[src/rtl/regfile_pkg.sv]
// Shared types and architectural constants for the multi-port register file.
package regfile_pkg;

  typedef logic [4:0]  reg_addr_t;
  typedef logic [63:0] reg_data_t;

  localparam int XZR           = 31;
  localparam int NUM_ARCH_REGS = 32;

endpackage

[src/rtl/regfile_scoreboard.sv]
// Per-register busy scoreboard with issue-time reservation, plus the
// same-cycle write-port collision detector that drives wr_conflict.
module regfile_scoreboard
  import regfile_pkg::*;
#(
  parameter int DEPTH    = NUM_ARCH_REGS,
  parameter int NWR      = 2,
  parameter int ZERO_REG = XZR,
  localparam int AW      = $clog2(DEPTH)
) (
  input  logic              clk,
  input  logic              reset,
  input  logic [NWR-1:0]    wr_en,
  input  logic [NWR*AW-1:0] wr_addr,
  input  logic              rsv_en,
  input  logic [AW-1:0]     rsv_addr,
  output logic [DEPTH-1:0]  busy,
  output logic              wr_conflict
);

  logic [DEPTH-1:0] busy_q;
  logic [DEPTH-1:0] set_vec;
  logic [DEPTH-1:0] clr_vec;
  logic             conflict_d;
  logic             conflict_q;

  function automatic logic addr_ok(input logic [AW-1:0] a);
    return (int'(a) < DEPTH) && (int'(a) != ZERO_REG);
  endfunction

  // Collisions count even for dropped targets: two ports still fought over one address.
  always_comb begin
    set_vec    = '0;
    clr_vec    = '0;
    conflict_d = 1'b0;
    if (rsv_en && addr_ok(rsv_addr))
      set_vec[rsv_addr] = 1'b1;
    for (int p = 0; p < NWR; p++) begin
      if (wr_en[p] && addr_ok(wr_addr[p*AW +: AW]))
        clr_vec[wr_addr[p*AW +: AW]] = 1'b1;
      for (int q = p + 1; q < NWR; q++) begin
        if (wr_en[p] && wr_en[q] && (wr_addr[p*AW +: AW] == wr_addr[q*AW +: AW]))
          conflict_d = 1'b1;
      end
    end
  end

  // A fresh reservation beats a retiring write to the same register.
  always_ff @(posedge clk) begin
    if (reset) begin
      busy_q     <= '0;
      conflict_q <= 1'b0;
    end else begin
      busy_q     <= (busy_q & ~clr_vec) | set_vec;
      conflict_q <= conflict_d;
    end
  end

  assign busy        = busy_q;
  assign wr_conflict = conflict_q;

endmodule

[src/rtl/regfile_mp.sv]
// NRD-read / NWR-write register file with zero register and busy scoreboard.
// Define REGFILE_BYPASS_EN to forward same-cycle write data to the read ports.
module regfile_mp
  import regfile_pkg::*;
#(
  parameter int WIDTH    = $bits(reg_data_t),
  parameter int DEPTH    = NUM_ARCH_REGS,
  parameter int NRD      = 2,
  parameter int NWR      = 2,
  parameter int ZERO_REG = XZR,
  localparam int AW      = $clog2(DEPTH)
) (
  input  logic                 clk,
  input  logic                 reset,
  input  logic [NRD*AW-1:0]    rd_addr,
  output logic [NRD*WIDTH-1:0] rd_data,
  output logic [NRD-1:0]       rd_busy,
  input  logic [NWR-1:0]       wr_en,
  input  logic [NWR*AW-1:0]    wr_addr,
  input  logic [NWR*WIDTH-1:0] wr_data,
  input  logic                 rsv_en,
  input  logic [AW-1:0]        rsv_addr,
  output logic [DEPTH-1:0]     busy,
  output logic                 wr_conflict
);

  logic [WIDTH-1:0] regs [DEPTH];

  function automatic logic addr_ok(input logic [AW-1:0] a);
    return (int'(a) < DEPTH) && (int'(a) != ZERO_REG);
  endfunction

  // Ports are applied in ascending order so the highest-index port wins a collision.
  always_ff @(posedge clk) begin
    if (reset) begin
      for (int r = 0; r < DEPTH; r++)
        regs[r] <= '0;
    end else begin
      for (int p = 0; p < NWR; p++) begin
        if (wr_en[p] && addr_ok(wr_addr[p*AW +: AW]))
          regs[wr_addr[p*AW +: AW]] <= wr_data[p*WIDTH +: WIDTH];
      end
    end
  end

  regfile_scoreboard #(
    .DEPTH    (DEPTH),
    .NWR      (NWR),
    .ZERO_REG (ZERO_REG)
  ) u_scoreboard (
    .clk         (clk),
    .reset       (reset),
    .wr_en       (wr_en),
    .wr_addr     (wr_addr),
    .rsv_en      (rsv_en),
    .rsv_addr    (rsv_addr),
    .busy        (busy),
    .wr_conflict (wr_conflict)
  );

  for (genvar i = 0; i < NRD; i++) begin : g_rd
    logic [AW-1:0]    addr;
    logic [WIDTH-1:0] data;
    logic             bsy;

    assign addr = rd_addr[i*AW +: AW];

    // Zero register and out-of-range reads fall through to 0 / not busy.
    always_comb begin
      data = '0;
      bsy  = 1'b0;
      if (addr_ok(addr)) begin
        data = regs[addr];
        bsy  = busy[addr];
`ifdef REGFILE_BYPASS_EN
        for (int p = 0; p < NWR; p++) begin
          if (wr_en[p] && (wr_addr[p*AW +: AW] == addr)) begin
            data = wr_data[p*WIDTH +: WIDTH];
            bsy  = 1'b0;
          end
        end
`endif
      end
    end

    assign rd_data[i*WIDTH +: WIDTH] = data;
    assign rd_busy[i]                = bsy;
  end

endmodule

[config.mk]
export PLATFORM = ihp-sg13g2
export DESIGN_NAME = regfile_mp
export DESIGN_NICKNAME = d
export VERILOG_FILES = /design/src/rtl/regfile_pkg.sv /design/src/rtl/regfile_scoreboard.sv /design/src/rtl/regfile_mp.sv
export SDC_FILE = /design/constraint.sdc
export NUM_CORES = 2
export LEC_CHECK = 0
export ABC_CLOCK_PERIOD_IN_PS = 1160
export BUFFER_PORTS_ARGS = -buffer_cell sg13g2_buf_2
export CORE_MARGIN = 22
export CORE_UTILIZATION = 50
export DETAILED_ROUTE_END_ITERATION = 16
export HOLD_SLACK_MARGIN = 0.08
export PLACE_DENSITY = 0.7
export SLEW_MARGIN = 40
export SYNTH_ARGS = -nofsm -noshare
export SYNTH_HDL_FRONTEND = slang
export SYNTH_SLANG_ARGS = --single-unit
[constraint.sdc]
create_clock -name clk -period 1.16 [get_ports clk]
set_input_delay 0.058 -clock clk [delete_from_list [all_inputs] [get_ports clk]]
set_output_delay 0.058 -clock clk [all_outputs]
set_load 0.05 [all_outputs]
==> results.yml <==
run_status:
  status: "finished with violations"
  violations: "fanout limit, setup timing"
grt:
  antenna_found_initial: 16
  grt_max_degree: 17
  overflow: 0
  track_usage_pct: 19.9
  grt_pass1_vias: 127000
  grt_pass1_wl_um: 1210000
timing:
  period_share_pct: 181
  fanout_violations: 1
  fin_ws_ns: -0.942
  max-slew-margin-rel_pct: 72.4
  post-route-min-period_ns: 2.10
  report.final.hold_viol_count: 0
  rsz0062_at_grt: "yes"
  skew_ns: 0
  setup_violations: 1881
  drv_slew: 0
  max_freq_ghz: 0.476
  worst_pin_slew_ns: 0.693
pwr:
  ir_drop_v: 0.0443
  clkPwrFrac_pct: 32.8
  p_sw_w: 0.0434
  p_leak_nw: 13700
  switching_share_pct: 21.6
  pwr-share-seq_pct: 51.2
  internal-power_w: 0.158
  p_comb_share_pct: 16.0
  power_density_mw_per_mm2: 631
placement:
  hpwl_um: 709000
  numPortBuffers: 319
  place_area_mm2: 0.294
  post-place-ws_ns: -0.905
  place_inst: 17600
  routabilityCongestion: 0.622
routing:
  route.detailed.drc: 0
  wl_metal4_um: 118000
  wl_um: 897000
  dr_wl_metal3_um: 408000
  vias: 138000
  drtPass1Iterations: 6
  metal2_length_um: 349000
  wl_per_cell_um: 48.9
  ant_nets: 0
  via_per_inst: 7.52
  initialDrtViolationCount: 16600
hold_path:
  hold_class: "in2reg"
worst_setup_path:
  critical_path_class: "reg2reg"
  start_kind: "flip-flop"
  cp_slowest_cell: "dfrbpq_2"
  worstPathArrival_ns: 2.44
  crit_fanout: 2
  cp_common_cell: "buf_1"
  endpoint_kind: "flip-flop"
  max_stage_delay_ns: 0.20
  crit_required_ns: 1.50
cts:
  cts_buffers: 333
  cts.sinks: 2016
  clk_latency_ns: 0.48
  cts-root-buf: "buf_16"
  clk_pin_slew_ns: 0.03
  clockBufferDepth: 4
  cts_htree_levels: 6
  cts_tree: "done"
synthesis:
  syn_area_per_cell_um2: 18.6
  synth_top_area_share_pct: 40.2
  ys_warn_count: 1
  ys_ff_latch: 2016
  yosys.area.top_type: "dfrbpq_1"
  ys_seq_area_share_pct: 40.2
  syn_area_mm2: 0.246
  synth_cell_type_count: 41
  syn_inst: 13200
  synth_area_leaders: "dfrbpq_1, mux4_1, a22oi_1"
floorplan:
  start_util_pct: 50.1
  nWellTaps: 0
  die_area_mm2: 0.555
  die_h_um: 745
  design.core.area_mm2: 0.490
  ios: 321
  die_w_um: 745
  rows: 185
job:
  maxCapViolations: 0
finish:
  final_cell_mix: "tiehi, a22oi_1, buf_1"
  final_cells: 18400
  fin_nets: 18500
  layout-drive-gt1-share_pct: 21.5
  stdcell_area_mm2: 0.319
  layout_commonest_cell: "tiehi"
  post-route-util_pct: 65.1
  syn2layout_area_growth_pct: 29.9
[layout make-up]
type | count | area [um^2]
Fill cell | 22400 | 171000
Sequential cell | 2016 | 99700
Antenna cell | 2 | 10.9
Clock buffer | 337 | 15300
Tie cell | 2017 | 14600
Multi-Input combinational cell | 8895 | 115000
Timing Repair Buffer | 4748 | 72600
Inverter | 346 | 1910
[Yosys cell counts, drive strengths merged]
master     n
nor2     623
or2        8
a21oi     91
and4       5
mux2     447
tielo      1
xor2       4
xnor2      1
nor4      11
nand3b    11
a22oi   1817
dfrbpq  2016
nand2b    38
buf     1961
nor3     416
mux4     954
nand3     78
nand4      6
tiehi      1
a221oi   356
inv      346
nor2b    281
and2      65
and3       5
nand2   1887
o21ai   1780
a21o      11
[flip-flops by register name, indices dropped and copies added, names as in the netlist]
name                      count
regs                       1984
u_scoreboard.busy            31
u_scoreboard.wr_conflict      1
[repair_timing]
action | 4_1_cts | 5_1_grt
endpoints found under the hold margin | 2016 | 18
hold buffers | 223 | 7
gates resized for setup | 807 | 259
setup buffers | 174 | 95
endpoints found under the setup margin | 164 | 2104
pin swaps | 275 | 195
[cell families after synthesis]
| kind of cell | Yosys count | synth area share [%] |
|---|---|---|
| flip-flops | 2016 | 40.2 |
| AND/OR/NAND/NOR | 3434 | 11.2 |
| other | 2 | 0.00591 |
| multiplexers | 1401 | 18.1 |
| XOR/XNOR | 5 | 0.0296 |
| buffers and inverters | 2307 | 13.2 |
| AO/OA/AOI/OAI | 4055 | 17.2 |
[power groups by stage]
stage / clock (W) / combinational [W] / sequential [W]
floorplan: 0 / 0.0182 / 0.102
global placement: 0 / 0.0286 / 0.103
detailed placement: 0 / 0.0290 / 0.103
CTS: 0.0648 / 0.0309 / 0.103
global route: 0.0674 / 0.0334 / 0.103
finish: 0.0660 / 0.0323 / 0.103
[metrics by stage]
step	hold slack [ns]	setup TNS (ns)	total power (W)
2_1_floorplan	0.222	-2.55	0.120
3_3_place_gp	0.256	-668.64	0.132
3_5_place_dp	0.251	-703.81	0.132
4_1_cts	0.0508	-317.93	0.198
5_1_grt	0.0864	-139.50	0.204
6_report	0.196	-271.90	0.201
[worst max-delay path, delay by kind of cell (launching register included)]
family | cells | cell delay (ns)
AO/OA/AOI/OAI | 1 | 0.05
buffers and inverters | 25 | 1.68
AND/OR/NAND/NOR | 1 | 0.04
flip-flops | 1 | 0.20
[per-layer routing]
| metal | global-route usage [%] | up-vias | part of all wire, % |
|---|---|---|---|
| Metal4 | 4.41 | 987 | 13 |
| Metal2 | 41.2 | 65200 | 39 |
| Metal5 | 1.45 | - | 2.5 |
| Metal1 | - | 59800 | - |
| Metal3 | 33.3 | 12100 | 45 |
[path summary, 6_finish.rpt]
check                                      startpoint                endpoint  slack [ns]  cells past startpoint
worst max-delay path            regs[4][23]$_DFFE_PP_   regs[4][23]$_DFFE_PP_       -0.94                     27
worst min-delay path                       wr_addr[9]  regs[28][62]$_DFFE_PP_        0.20                      8
worst max register to register  regs[4][23]$_DFFE_PP_   regs[4][23]$_DFFE_PP_       -0.94                     27
worst min register to register  regs[5][30]$_DFFE_PP_   regs[5][30]$_DFFE_PP_        0.29                      2
No activity file was read; power rests on OpenSTA's default activity.
